## src/rtl/cbi980_pkg.sv

```systemverilog
// Shared definitions for the CBI980 I2S transmit path: sequencer states,
// default geometry and frame-length helper.
package cbi980_pkg;

  typedef enum logic [1:0] {
    ST_IDLE = 2'd0,
    ST_RUN  = 2'd1,
    ST_STOP = 2'd2
  } state_t;

  localparam int DEF_SAMPLE_W   = 16;
  localparam int DEF_SLOT_W     = 32;
  localparam int DEF_DIV_W      = 8;
  localparam int DEF_FRAME_BITS = 2 * DEF_SLOT_W;

  // BCLK periods in one stereo frame (two channel slots).
  function automatic int frame_bits(input int slot_w);
    return 2 * slot_w;
  endfunction

endpackage

```

## src/rtl/cbi980_bclk_gen.sv

```systemverilog
// BCLK generator: programmable half-period divider, bit clock register and
// a fall-tick strobe asserted in the cycle that drives BCLK from 1 to 0.
module cbi980_bclk_gen #(
  parameter int DIV_W = 8
) (
  input  logic             clk,
  input  logic             arst,
  input  logic             clr,
  input  logic             en,
  input  logic [DIV_W-1:0] div_max,
  output logic             bclk,
  output logic             fall_tick
);

  logic [DIV_W-1:0] cnt;
  logic             term;

  assign term      = en && (cnt == div_max);
  assign fall_tick = term && bclk;

  // Half-period counter; toggles BCLK at terminal count, clear restarts low.
  always_ff @(posedge clk or posedge arst) begin
    if (arst) begin
      cnt  <= '0;
      bclk <= 1'b0;
    end else if (clr) begin
      cnt  <= '0;
      bclk <= 1'b0;
    end else if (term) begin
      cnt  <= '0;
      bclk <= ~bclk;
    end else if (en) begin
      cnt  <= cnt + 1'b1;
    end
  end

endmodule

```

## src/rtl/cbi980_i2s_tx.sv

```systemverilog
// CBI980 I2S transmit sequencer: one-entry sample-pair holding buffer,
// start/run/stop control and MSB-first I2S serialisation with the MSB one
// BCLK after the LRCK edge.
module cbi980_i2s_tx
  import cbi980_pkg::*;
#(
  parameter int SAMPLE_W = DEF_SAMPLE_W,
  parameter int SLOT_W   = DEF_SLOT_W,
  parameter int DIV_W    = DEF_DIV_W
) (
  input  logic                       aclk,
  input  logic                       arst,
  input  logic                       enable,
  input  logic [DIV_W-1:0]           clkdiv,
  input  logic                       s_valid,
  output logic                       s_ready,
  input  logic signed [SAMPLE_W-1:0] s_left,
  input  logic signed [SAMPLE_W-1:0] s_right,
  output logic                       busy,
  output logic                       underrun,
  output logic                       i2s_bclk,
  output logic                       i2s_lrck,
  output logic                       i2s_sdata
);

  localparam int FRAME_BITS = frame_bits(SLOT_W);
  localparam int F_W        = $clog2(FRAME_BITS);
  localparam int IDX_W      = (SAMPLE_W > 1) ? $clog2(SAMPLE_W) : 1;

  state_t                      state;
  logic [DIV_W-1:0]            div_q;
  logic [F_W-1:0]              f_q;
  logic                        full_q;
  logic signed [SAMPLE_W-1:0]  buf_l;
  logic signed [SAMPLE_W-1:0]  buf_r;
  logic signed [SAMPLE_W-1:0]  sh_l;
  logic signed [SAMPLE_W-1:0]  sh_r;

  logic                        fall_tick;
  logic                        start;
  logic                        wrap;
  logic                        stop_done;
  logic                        load;
  logic                        adv;
  logic                        wr;
  logic [F_W-1:0]              f_nxt;
  logic [F_W-1:0]              p_nxt;
  logic [IDX_W-1:0]            idx;
  logic                        lr_nxt;
  logic                        bit_nxt;

  assign s_ready   = ~full_q;
  assign wr        = s_valid && !full_q;
  assign start     = (state == ST_IDLE) && enable;
  assign wrap      = fall_tick && (f_q == F_W'(FRAME_BITS - 1));
  assign stop_done = (state == ST_STOP) && !enable && wrap;
  // A wrap reloads unless the sequencer is finishing a stop.
  assign load      = start || (wrap && !stop_done);
  assign adv       = start || fall_tick;

  cbi980_bclk_gen #(
    .DIV_W (DIV_W)
  ) u_bclk_gen (
    .clk       (aclk),
    .arst      (arst),
    .clr       (start || stop_done),
    .en        (busy),
    .div_max   (div_q),
    .bclk      (i2s_bclk),
    .fall_tick (fall_tick)
  );

  // Next frame position and the serial bit/word select it implies.
  always_comb begin
    f_nxt   = '0;
    lr_nxt  = 1'b0;
    p_nxt   = '0;
    idx     = '0;
    bit_nxt = 1'b0;
    if (!start && !wrap) f_nxt = f_q + 1'b1;
    lr_nxt = (f_nxt >= F_W'(SLOT_W));
    p_nxt  = lr_nxt ? (f_nxt - F_W'(SLOT_W)) : f_nxt;
    if ((p_nxt != '0) && (p_nxt <= F_W'(SAMPLE_W))) begin
      idx     = IDX_W'(SAMPLE_W - int'(p_nxt));
      bit_nxt = lr_nxt ? sh_r[idx] : sh_l[idx];
    end
  end

  // Sequencer FSM, frame counter, buffer flag and registered I2S outputs.
  always_ff @(posedge aclk or posedge arst) begin
    if (arst) begin
      state     <= ST_IDLE;
      busy      <= 1'b0;
      div_q     <= '0;
      f_q       <= '0;
      full_q    <= 1'b0;
      underrun  <= 1'b0;
      i2s_lrck  <= 1'b0;
      i2s_sdata <= 1'b0;
    end else begin
      underrun <= 1'b0;
      case (state)
        ST_IDLE: if (enable) begin
          state <= ST_RUN;
          busy  <= 1'b1;
        end
        ST_RUN: if (!enable) state <= ST_STOP;
        ST_STOP: begin
          if (enable) begin
            state <= ST_RUN;
          end else if (wrap) begin
            state <= ST_IDLE;
            busy  <= 1'b0;
          end
        end
        default: begin
          state <= ST_IDLE;
          busy  <= 1'b0;
        end
      endcase
      if (start) div_q <= clkdiv;
      if (adv) begin
        f_q       <= f_nxt;
        i2s_lrck  <= lr_nxt;
        i2s_sdata <= bit_nxt;
      end
      if (load && !full_q) underrun <= 1'b1;
      if (load && full_q) begin
        full_q <= 1'b0;
      end else if (wr) begin
        full_q <= 1'b1;
      end
    end
  end

  // Sample storage: buffer capture on handshake, shift registers on frame load.
  always_ff @(posedge aclk) begin
    if (wr) begin
      buf_l <= s_left;
      buf_r <= s_right;
    end
    if (load) begin
      sh_l <= full_q ? buf_l : '0;
      sh_r <= full_q ? buf_r : '0;
    end
  end

endmodule
```

## config.mk

```make
export PLATFORM = asap7
export DESIGN_NAME = cbi980_i2s_tx
export DESIGN_NICKNAME = d
export VERILOG_FILES = /design/src/rtl/cbi980_pkg.sv /design/src/rtl/cbi980_bclk_gen.sv /design/src/rtl/cbi980_i2s_tx.sv
export SDC_FILE = /design/constraint.sdc
export NUM_CORES = 1
export LEC_CHECK = 0
export BUFFER_PORTS_ARGS = -buffer_cell BUFx4_ASAP7_75t_R
export CORE_ASPECT_RATIO = 0.8
export CORE_UTILIZATION = 45
export CORNER = TC
export DETAILED_ROUTE_END_ITERATION = 7
export PLACE_DENSITY = 0.65
export SYNTH_ARGS = -nofsm -noshare
export SYNTH_HDL_FRONTEND = slang
export SYNTH_SLANG_ARGS = --single-unit
```

## constraint.sdc

```tcl
# times in ps, capacitances in fF
create_clock -name aclk -period 930 [get_ports aclk]
set_input_delay 93 -clock aclk [delete_from_list [all_inputs] [get_ports aclk]]
set_output_delay 93 -clock aclk [all_outputs]
set_load 5 [all_outputs]
```

==> results of run 1 <==
kinds of logic after synthesis:
kind of cell    after synthesis
other cells                   1
flops                        93
xor+xnor                      9
simple gates                153
buf+inv                      57
compound gates              129
synth_stat cells, drive strengths merged:
master,n
AND2,12
AND3,13
AND4,2
AND5,2
AO21,50
AO22,1
AO222,1
AO31,2
AO32,1
AOI21,6
AOI211,2
AOI22,1
BUF,29
DFFASRHQN,29
DFFHQN,64
INV,28
NAND2,18
NAND3,1
NOR2,37
OA21,17
OA211,9
OAI21,38
OAI22,1
OR2,10
OR3,56
OR4,1
OR5,1
TIEHI,1
XNOR2,3
XOR2,6
sequential cells by signal (all words and copies together), names as in the netlist:
signal / flops
buf_l: 16
buf_r: 16
busy: 1
div_q: 8
f_q: 5
full_q: 1
i2s_lrck: 1
i2s_sdata: 1
sh_l: 16
sh_r: 16
state: 2
u_bclk_gen.bclk: 1
u_bclk_gen.cnt: 8
underrun: 1
worst paths after layout:
kind | startpoint | end | slack (ps)
max | f_q[0]$_DFFE_PP0P_ | sh_r[10]$_SDFFCE_PN0P_ | 465
max reg2reg | f_q[0]$_DFFE_PP0P_ | sh_r[10]$_SDFFCE_PN0P_ | 465
max in group asynchronous | arst | div_q[3]$_DFFE_PP0P_ | 788
min in group asynchronous | arst | full_q$_DFFE_PP0P_ | 93
min reg2reg | sh_r[1]$_SDFFCE_PN0P_ | sh_r[1]$_SDFFCE_PN0P_ | 50
min | s_left[1] | buf_l[1]$_DFFE_PP_ | 50
final cells by class:
type,instances,area (µm²)
Clock inverter,3,0.292
Timing Repair Buffer,51,5.18
Fill cell,704,63.4
Tie cell,29,1.27
Sequential cell,93,29.7
Multi-Input combinational cell,291,29.0
Clock buffer,13,2.43
Tap cell,76,2.22
Inverter,28,1.24
per-layer routing:
metal	global-route usage [%]	up-vias	routed length [µm]
M4	3.55	30	74
M3	11.5	123	442
M7	0	-	0
M6	0	0	0
M1	-	1599	-
M2	17.9	2163	492
M5	2.32	0	31
worst reg2reg max path: stages (launching register included):
cell and delay (ps):
DFFASRHQNx1 126, OR5x1 74, OR2x2 30, OR3x1 53, AND2x4 36, AO21x2 59, OR3x1 61, OAI21x1 10
power breakdown:
group | switching [mW] | leakage [nW] | internal [mW]
Sequential | 0.0361 | 19.3 | 0.185
Combinational | 0.0537 | 34.2 | 0.0646
Clock | 0.0420 | 3.89 | 0.0558
through the flow:
stage	area, µm²	setup slack, ps	utilization (%)
finish	71.3	465	52.9
CTS	71.3	466	52.9
floorplan	63.7	562	-
global placement	68.5	483	50.9
detailed placement	68.5	474	50.9
global route	71.3	451	52.9
==> metrics.md, run 1 <==
| Metric | Value |
|---|---|
| Status | finished clean |
| CTS Buffer Depth | 2 |
| H-Tree Depth | 3 |
| Grt ovf | 0 |
| Simple-Gate Fraction of Synth Area | 21.9% |
| Max Cap Viol | 0 |
| Antenna Diode Count | 0 |
| Leakage Power | 57.3 nW |
| Critical path depth | 7 |
| Critical path's largest stage delay | 126 ps |
| Commonest cells after routing, fill and taps aside | DFFHQNx1, BUFx4, OR3x1 |
| Xor/xnor share of the synthesized area | 2.31% |
| Core footprint | 135 µm² |
| Final Total Pwr | 0.437 mW |
| CP endpoint kind | register |
| Clock transition at path regs | 29 ps |
| PD cells | 6140 nW/µm² |
| Clock sinks | 93 |
| Die area | 190 µm² |
| Worst path most repeated cell | OR3x1 |
| Starting Density | 46.4% |
| Max Clk Rate | 2150 MHz |
| Post-synthesis compound-gate area fraction | 22.2% |
| RSZ-0062 raised after global routing | false |
| Clk_skew | 4.94 ps |
| Io pins | 50 |
| Post-DRT Antenna Nets | 0 |
| Clock root cell | BUFx4 |
| CP top delay family | simple AND/OR/NAND/NOR gates |
| Type of element launching the critical path | register |
| Worst Path Max Fanout | 34 |
| Routed WL per cell | 1.78 µm |
| Hpwl dp | 738 µm |
| Crit path buf inv count | 0 |
| Die width | 15.2 µm |
| Row count | 38 |
| Slew Viols, Final | 0 |
| Area contributors post-synth | DFFHQNx1, DFFASRHQNx1, OR3x1, OAI21x1, AO21x1 |
| I/O Buffers | 49 |
| Rel. slew slack | 17.5% |
| CP required | 981 ps |
| Share of cells above drive strength 1 | 26.2% |
| Period utilization | 50.0% |
| Hold Crit Class | in -> reg |
| Setup_tns | 0 ps |
| Commonest non-fill, non-tap cell in the layout | DFFHQNx1 |
| Vias per cell | 6.70 |
| Synth cell types | 36 |
| Syn Area/Cell | 0.141 µm² |
| Largest net degree at the start of global routing | 66 |
| Die Height | 12.5 µm |
| Layout area overhead | 14.0% |
| Synth area leader | DFFHQNx1 |
| Vias in the first global route | 3719 |
| First-pass GRT wire length | 1.74 mm |
| Via count | 3915 |
| Top cell type's share of synthesized area | 29.9% |
| GP Congestion | 0.537 |
| Final setup vio count | 0 |
| Post-CTS setup buffer count | 0 |
| Total Routed Length | 1.04 mm |
| Arrival @ worst endpoint | 516 ps |
| Drt drc | 0 |
| Post-synthesis cell area | 62.5 µm² |
| Main combinational cell family by area after synthesis | compound AO/OA/AOI/OAI gates |
| Final Hold Viols | 0 |
| WS Path Type | reg -> reg |
| Post-layout net count | 547 |
| Hold_buf cts | 0 |
| Post-synthesis adder-cell area fraction | 0% |
| Worst hold slack | 49.5 ps |
| Hold path cells | 2 |
| Yosys reg bits | 93 |
| Resized cells post-CTS | 0 |
| Sequential-to-total area share from yosys stat | 47.4% |
| Gr usage total | 7.08% |
| Reg2Reg Depth | 7 |
| Pre-antenna DRT Iters | 2 |
| Peak supply drop | 0.00179 V |
| Mapped Cells | 442 |
| Min Tclk post-route | 465 ps |
| CTS buffer count | 9 |
| Initial DRC count | 79 |
| Worst Max-Slew Pin Slew | 264 ps |
| Slowest cell on crit path | DFFASRHQNx1 |
| Cell total after placement | 568 |
| Final Instance Count excl. Fillers | 584 |
| YS warnings | 1 |
| Worst-Skew Late Latency | 68 ps |
| Worst-path cell chain | OR5x1 -> OR2x2 -> OR3x1 -> AND2x4 -> AO21x2 -> OR3x1 -> OAI21x1 |
| CTS tree | built |
No activity file was read; power rests on OpenSTA's default activity.
==> inputs of run 2 (changes only) <==
==> constraint.sdc (replaced) <==
# times in ps, capacitances in fF
create_clock -name aclk -period 431 [get_ports aclk]
set_input_delay 43.1 -clock aclk [delete_from_list [all_inputs] [get_ports aclk]]
set_output_delay 43.1 -clock aclk [all_outputs]
set_load 5 [all_outputs]
==> run 2 against run 1 <==
- clock-buffer cell count did not move
- global-route usage grew 0.17 points
- hold slack got worse by 45 ps
- sequential power up 110%
- clock skew increased by 0.30 ps
- largest cell class unchanged
==> metrics.md, run 2 (synthesis gave the netlist of run 1 again) <==
| Metric | Value |
|---|---|
| PD cells | 12300 nW/µm² |
| Routed wl M4 | 92 µm |
| Hold endpoint | div_q[2]$_DFFE_PP0P_ |
| Wl on M2 | 483 µm |
| M3 routed WL | 472 µm |
| GP Congestion | 0.535 |
| Pre-antenna DRT Iters | 4 |
| Vias in the first global route | 3864 |
| Setup_tns | 0 ps |
| Final setup vio count | 0 |
| Commonest cells after routing, fill and taps aside | DFFHQNx1, BUFx4, OR3x1 |
| Gr usage total | 7.25% |
| Grt ovf | 0 |
| Worst-Skew Late Latency | 67 ps |
| Worst-path cell chain | XOR2x2 -> OR3x1 -> OR3x1 -> OR3x1 -> AND2x4 -> AO21x2 -> OR3x1 -> OAI21x1 |
| Die area | 190 µm² |
| Post-DRT Antenna Nets | 0 |
| Max Cap Viol | 0 |
| CTS Buffer Depth | 2 |
| Clock root cell | BUFx4 |
| Hpwl dp | 769 µm |
| Largest net degree at the start of global routing | 41 |
| Arrival @ worst endpoint | 446 ps |
| Starting Density | 46.4% |
| Post-layout net count | 589 |
| Leakage Power | 60.1 nW |
| Worst Hold Launch | clkdiv[2] |
| I/O Buffers | 49 |
| Antenna Diode Count | 0 |
| Row count | 38 |
| Peak supply drop | 0.00369 V |
| Final Instance Count excl. Fillers | 626 |
| Initial DRC count | 125 |
| Type of element launching the critical path | register |
| Worst setup margin | 36.6 ps |
| Hold path cells | 2 |
| Hold Crit Class | in -> reg |
| Share of cells above drive strength 1 | 31.8% |
| RSZ-0062 raised after global routing | false |
| Resized cells post-CTS | 0 |
| Total Routed Length | 1.08 mm |
| Vias per cell | 6.65 |
| Max Clk Rate | 2540 MHz |
| Cell total after placement | 577 |
| First-pass GRT wire length | 1.82 mm |
| Setup WS pre-CTS | 43.0 ps |
| Post-CTS setup buffer count | 0 |
| Crit path buf inv count | 0 |
| Slew Viols, Final | 0 |
| R2r endpoint | sh_r[2]$_SDFFCE_PN0P_ |
| Clock transition at path regs | 29 ps |
| Worst path most repeated cell | OR3x1 |
| Via count | 4165 |
| WS Path Type | reg -> reg |
| Fillers | 683 |
| CP top delay family | simple AND/OR/NAND/NOR gates |
| Layout area overhead | 18.1% |
| Commonest non-fill, non-tap cell in the layout | DFFHQNx1 |
| Uppermost layer routed | M5 |
| Period utilization | 91.5% |
| Status | finished clean |
| Final Hold Viols | 0 |
| Rel. slew slack | 19.1% |
| Worst Path Max Fanout | 34 |
| CTS tree | built |
| CTS buffer count | 9 |
| R2r setup slk | 37 ps |
| Critical path's largest stage delay | 83 ps |
| CP endpoint kind | register |
| Min Tclk post-route | 394 ps |
| R2R Path Start | u_bclk_gen.cnt[1]$_DFFE_PP0P_ |
| Routed WL per cell | 1.72 µm |
| Clock sinks | 93 |
| Slowest cell on crit path | DFFASRHQNx1 |
| Drt drc | 0 |
| Die Height | 12.5 µm |
| Core footprint | 135 µm² |
| CP required | 482 ps |
| Clk_skew | 5.25 ps |
| Reg2Reg Depth | 8 |
| Die width | 15.2 µm |
| H-Tree Depth | 3 |
| Worst Max-Slew Pin Slew | 259 ps |
| Io pins | 50 |
## run 2: what timing repair did
| item | in CTS | in global routing |
|---|---|---|
| hold buffers | 9 | 24 |
| setup endpoints to repair | 0 | 0 |
| endpoints found under the hold margin | 9 | 24 |
## run 2: report_power, final
| part | switching [mW] | total [mW] | internal, mW |
|---|---|---|---|
| sequential | 0.0754 | 0.475 | 0.399 |
| clock | 0.0868 | 0.169 | 0.0823 |
| combinational | 0.120 | 0.265 | 0.145 |
| total | 0.282 | 0.909 | 0.627 |
## run 2: how the worst max path moves through the flow
stage / startpoint / end / cells after the start
6_report: u_bclk_gen.cnt[1]$_DFFE_PP0P_ / sh_r[2]$_SDFFCE_PN0P_ / 8
5_1_grt: u_bclk_gen.cnt[1]$_DFFE_PP0P_ / sh_r[2]$_SDFFCE_PN0P_ / 8
4_1_cts: u_bclk_gen.cnt[1]$_DFFE_PP0P_ / sh_r[2]$_SDFFCE_PN0P_ / 8
3_5_place_dp: u_bclk_gen.cnt[1]$_DFFE_PP0P_ / sh_r[2]$_SDFFCE_PN0P_ / 8
3_3_place_gp: u_bclk_gen.cnt[1]$_DFFE_PP0P_ / sh_r[12]$_SDFFCE_PN0P_ / 8
2_1_floorplan: u_bclk_gen.cnt[0]$_DFFE_PP0P_ / sh_l[10]$_SDFFCE_PN0P_ / 10
## run 2: cell type report
| class | count | area (µm²) | share of cell area [%] |
|---|---|---|---|
| clock buffers | 13 | 1.79 | 2.43 |
| clock inverters | 3 | 0.262 | 0.355 |
| inverters | 28 | 1.24 | 1.68 |
| multi-input cells | 291 | 29.0 | 39.2 |
| flip-flops and latches | 93 | 29.7 | 40.2 |
| well taps | 76 | 2.22 | 3.00 |
| tie cells | 29 | 1.27 | 1.72 |
| repair buffers | 93 | 8.43 | 11.4 |
## run 2: metrics by stage
stage	power [mW]	instance area, µm²	hold slack [ps]	util, %
after global placement	0.743	69.4	50.5	51.5
after detailed placement	0.746	69.4	50.8	51.5
final	0.909	73.8	4.81	54.9
after floorplan	0.708	63.7	46.0	-
after CTS	0.911	72.1	0.0207	53.6
after global routing	0.943	73.8	0.423	54.9
## run 2: layer usage
layer  global-route usage (%)  vias up
M2                       18.0     2260
M6                          0        0
M7                          0        -
M4                       3.34       31
M3                       12.5      191
M5                       2.11        0
M1                          -     1683
==> inputs of run 3 (changes only) <==
--- a/config.mk
+++ b/config.mk
@@ -13,4 +13,6 @@
 export PLACE_DENSITY = 0.65
 export SYNTH_ARGS = -nofsm -noshare
 export SYNTH_HDL_FRONTEND = slang
+export SYNTH_HIERARCHICAL = 1
+export SYNTH_MINIMUM_KEEP_SIZE = 0
 export SYNTH_SLANG_ARGS = --single-unit
==> run 3 against run 2 <==
- the run now ends with setup timing unresolved
- clock skew fell by 0.98 ps
- synthesized area rose by 0.26%
- clock power fell by 22%
- total power fell by 4.5%
- routed wire length fell by 4.2%
- hold slack improved by 2.3 ps
- largest cell class unchanged
==> metrics.md, run 3 <==
| Metric | Value |
|---|---|
| Failing checks | setup timing |
| Synth area leader | DFFHQNx1 |
| Clock root cell | BUFx4 |
| Synth cell types | 41 |
| Initial DRC count | 96 |
| Pre-antenna DRT Iters | 4 |
| H-Tree Depth | 3 |
| CTS buffer count | 9 |
| Clock transition at path regs | 25 ps |
| R2r endpoint | u_bclk_gen/cnt[7]$_DFFE_PP0P_ |
| Clk_skew | 4.27 ps |
| Synth top cells by count | DFFHQNx1, AO21x1, OR3x1, NOR2x1, OAI21x1 |
| Hold Crit Class | in -> reg |
| Arrival @ worst endpoint | 484 ps |
| CTS tree | built |
| Io pins | 50 |
| RSZ-0062 raised after global routing | true |
| Grt ovf | 0 |
| Min Tclk post-route | 436 ps |
| Via count | 4025 |
| Rel. slew slack | 42.5% |
| Worst Max-Slew Pin Slew | 184 ps |
| Starting Density | 46.5% |
| Worst Setup EP | u_bclk_gen/cnt[7]$_DFFE_PP0P_ |
| I/O Buffers | 49 |
| Max Cap Viol | 0 |
| Total Routed Length | 1.03 mm |
| Post-synthesis cell area | 62.7 µm² |
| Peak supply drop | 0.00295 V |
| Area contributors post-synth | DFFHQNx1, DFFASRHQNx1, OAI21x1, AO21x1, OR3x1 |
| Yosys reg bits | 93 |
| Leakage Power | 62.7 nW |
| Setup_tns | -5.33 ps |
| Reg2Reg Depth | 14 |
| Sequential-to-total area share from yosys stat | 47.3% |
| Routed WL per cell | 1.63 µm |
| Placed cell area | 70.7 µm² |
| First-pass GRT wire length | 1.72 mm |
| Slowest cell on crit path | DFFASRHQNx1 |
| Layout area overhead | 20.0% |
| R2r setup slk | -5 ps |
| Die width | 15.2 µm |
| Vias in the first global route | 3782 |
| Worst-Skew Late Latency | 65 ps |
| Critical path's largest stage delay | 61 ps |
| Core footprint | 135 µm² |
| PD cells | 11500 nW/µm² |
| Asr flop ratio synth | 31.2% |
| Worst-path cell chain | INVx2 -> XNOR2x1 -> OR5x1 -> OR3x1 -> INVx2 -> INVx3 -> OR3x1 -> OR2x2 -> OA21x2 -> NOR2x2 -> NOR2x2 -> OR5x1 -> XOR2x2 -> AND2x4 |
| Max Clk Rate | 2290 MHz |
| Hpwl dp | 740 µm |
| Vias per cell | 6.36 |
| Worst Path Max Fanout | 6 |
| WS Path Type | reg -> reg |
| CTS Buffer Depth | 2 |
| Die Height | 12.6 µm |
| Final setup vio count | 2 |
| Cell with the most instances after synthesis | DFFHQNx1 |
| Final Hold Viols | 0 |
| Period utilization | 101% |
| Drt drc | 0 |
| Gr usage total | 6.95% |
| Largest net degree at the start of global routing | 43 |
| Mapped Cells | 429 |
| Type of element launching the critical path | register |
| Commonest non-fill, non-tap cell in the layout | DFFHQNx1 |
| Fillers | 689 |
| Syn Area/Cell | 0.146 µm² |
| CP endpoint kind | register |
| Commonest cells after routing, fill and taps aside | DFFHQNx1, BUFx4, AO21x1 |
| Antenna Diode Count | 0 |
| Row count | 38 |
| Clock sinks | 93 |
| Status | finished, violations left |
| Share of cells above drive strength 1 | 36.8% |
| R2R Path Start | div_q[7]$_DFFE_PP0P_ |
| Synth Flop Type | DFFHQNx1 |
| Final Cell Area | 75.2 µm² |
| GP Congestion | 0.530 |
| Top cell type's share of synthesized area | 29.8% |
| Slew Viols, Final | 0 |
| CP required | 479 ps |
| YS warnings | 33 |
| Post-DRT Antenna Nets | 0 |
| Post-layout net count | 596 |
| Worst setup path startpoint | div_q[7]$_DFFE_PP0P_ |
| Worst setup margin | -5.08 ps |
| Worst hold slack | 7.15 ps |
| Die area | 191 µm² |
[run 3: layout make-up]
class / instances / area [µm²] / share of cell area (%)
clock buffer: 14 / 1.33 / 1.76
inverter: 27 / 1.30 / 1.73
clock inverter: 2 / 0.146 / 0.194
sequential: 93 / 29.7 / 39.4
timing repair buffer: 114 / 10.4 / 13.9
multi-input combinational: 278 / 28.9 / 38.4
tap: 76 / 2.22 / 2.95
tie: 29 / 1.27 / 1.69
[run 3: worst min-delay path by stage]
stage / slack, ps / endpoint / cells past startpoint / start
2_1_floorplan: 41 / u_bclk_gen/bclk$_DFFE_PP0P_ / 1 / arst
3_3_place_gp: 50 / sh_r[15]$_SDFFCE_PN0P_ / 1 / sh_r[15]$_SDFFCE_PN0P_
3_5_place_dp: 51 / sh_l[11]$_SDFFCE_PN0P_ / 1 / sh_l[11]$_SDFFCE_PN0P_
4_1_cts: 0.3 / buf_l[11]$_DFFE_PP_ / 2 / s_left[11]
5_1_grt: 2 / state[0]$_DFFE_PP0P_ / 2 / enable
6_report: 7 / state[0]$_DFFE_PP0P_ / 2 / enable
[run 3: cells by family after synthesis]
kind of cell | share of synthesized area (%)
buffers and inverters | 6.65
xor gates and xnor gates | 2.68
and+or+nand+nor | 20.2
DFF | 47.3
AOI/OAI and AO/OA | 23.0
other | 0.140
[run 3: per-layer routing]
metal  up-vias  GRT usage [%]  wire length [µm]
M4          43           2.76                83
M5           0           2.86                44
M6           0              0                 0
M3         157           12.0               450
M7           -              0                 0
M2        2149           16.9               456
M1        1676              -                 -
[run 3: metrics by stage]
step | worst slack, ps | utilization [%] | power (mW) | cells
final | -5.08 | 55.9 | 0.868 | 633
after global placement | -15.9 | 52.5 | 0.734 | 577
after global routing | -16.1 | 55.9 | 0.901 | 633
after floorplan | -45.4 | - | 0.695 | 456
after detailed placement | -21.0 | 52.5 | 0.737 | 577
after CTS | -6.39 | 54.0 | 0.866 | 599
[run 3: timing repair]
action                     in CTS  in global routing
hold buffers                    2                 32
setup endpoints to repair       3                  3
pin swaps                       4                  4
setup buffers                   4                  2
hold endpoints to repair       10                 32
resized for setup               4                  0
[run 3: power breakdown]
part           total (mW)  switching, mW  internal, mW
Sequential          0.468         0.0676         0.400
Clock               0.132         0.0795        0.0528
Combinational       0.268          0.121         0.146
Total               0.868          0.268         0.600
[run 3: worst max-delay path, delay by kind of cell (launching register included)]
family          cells  cell delay, ps
xor+xnor            2              59
buf+inv             3              33
simple gates        8             238
compound gates      1              27
flops               1              61
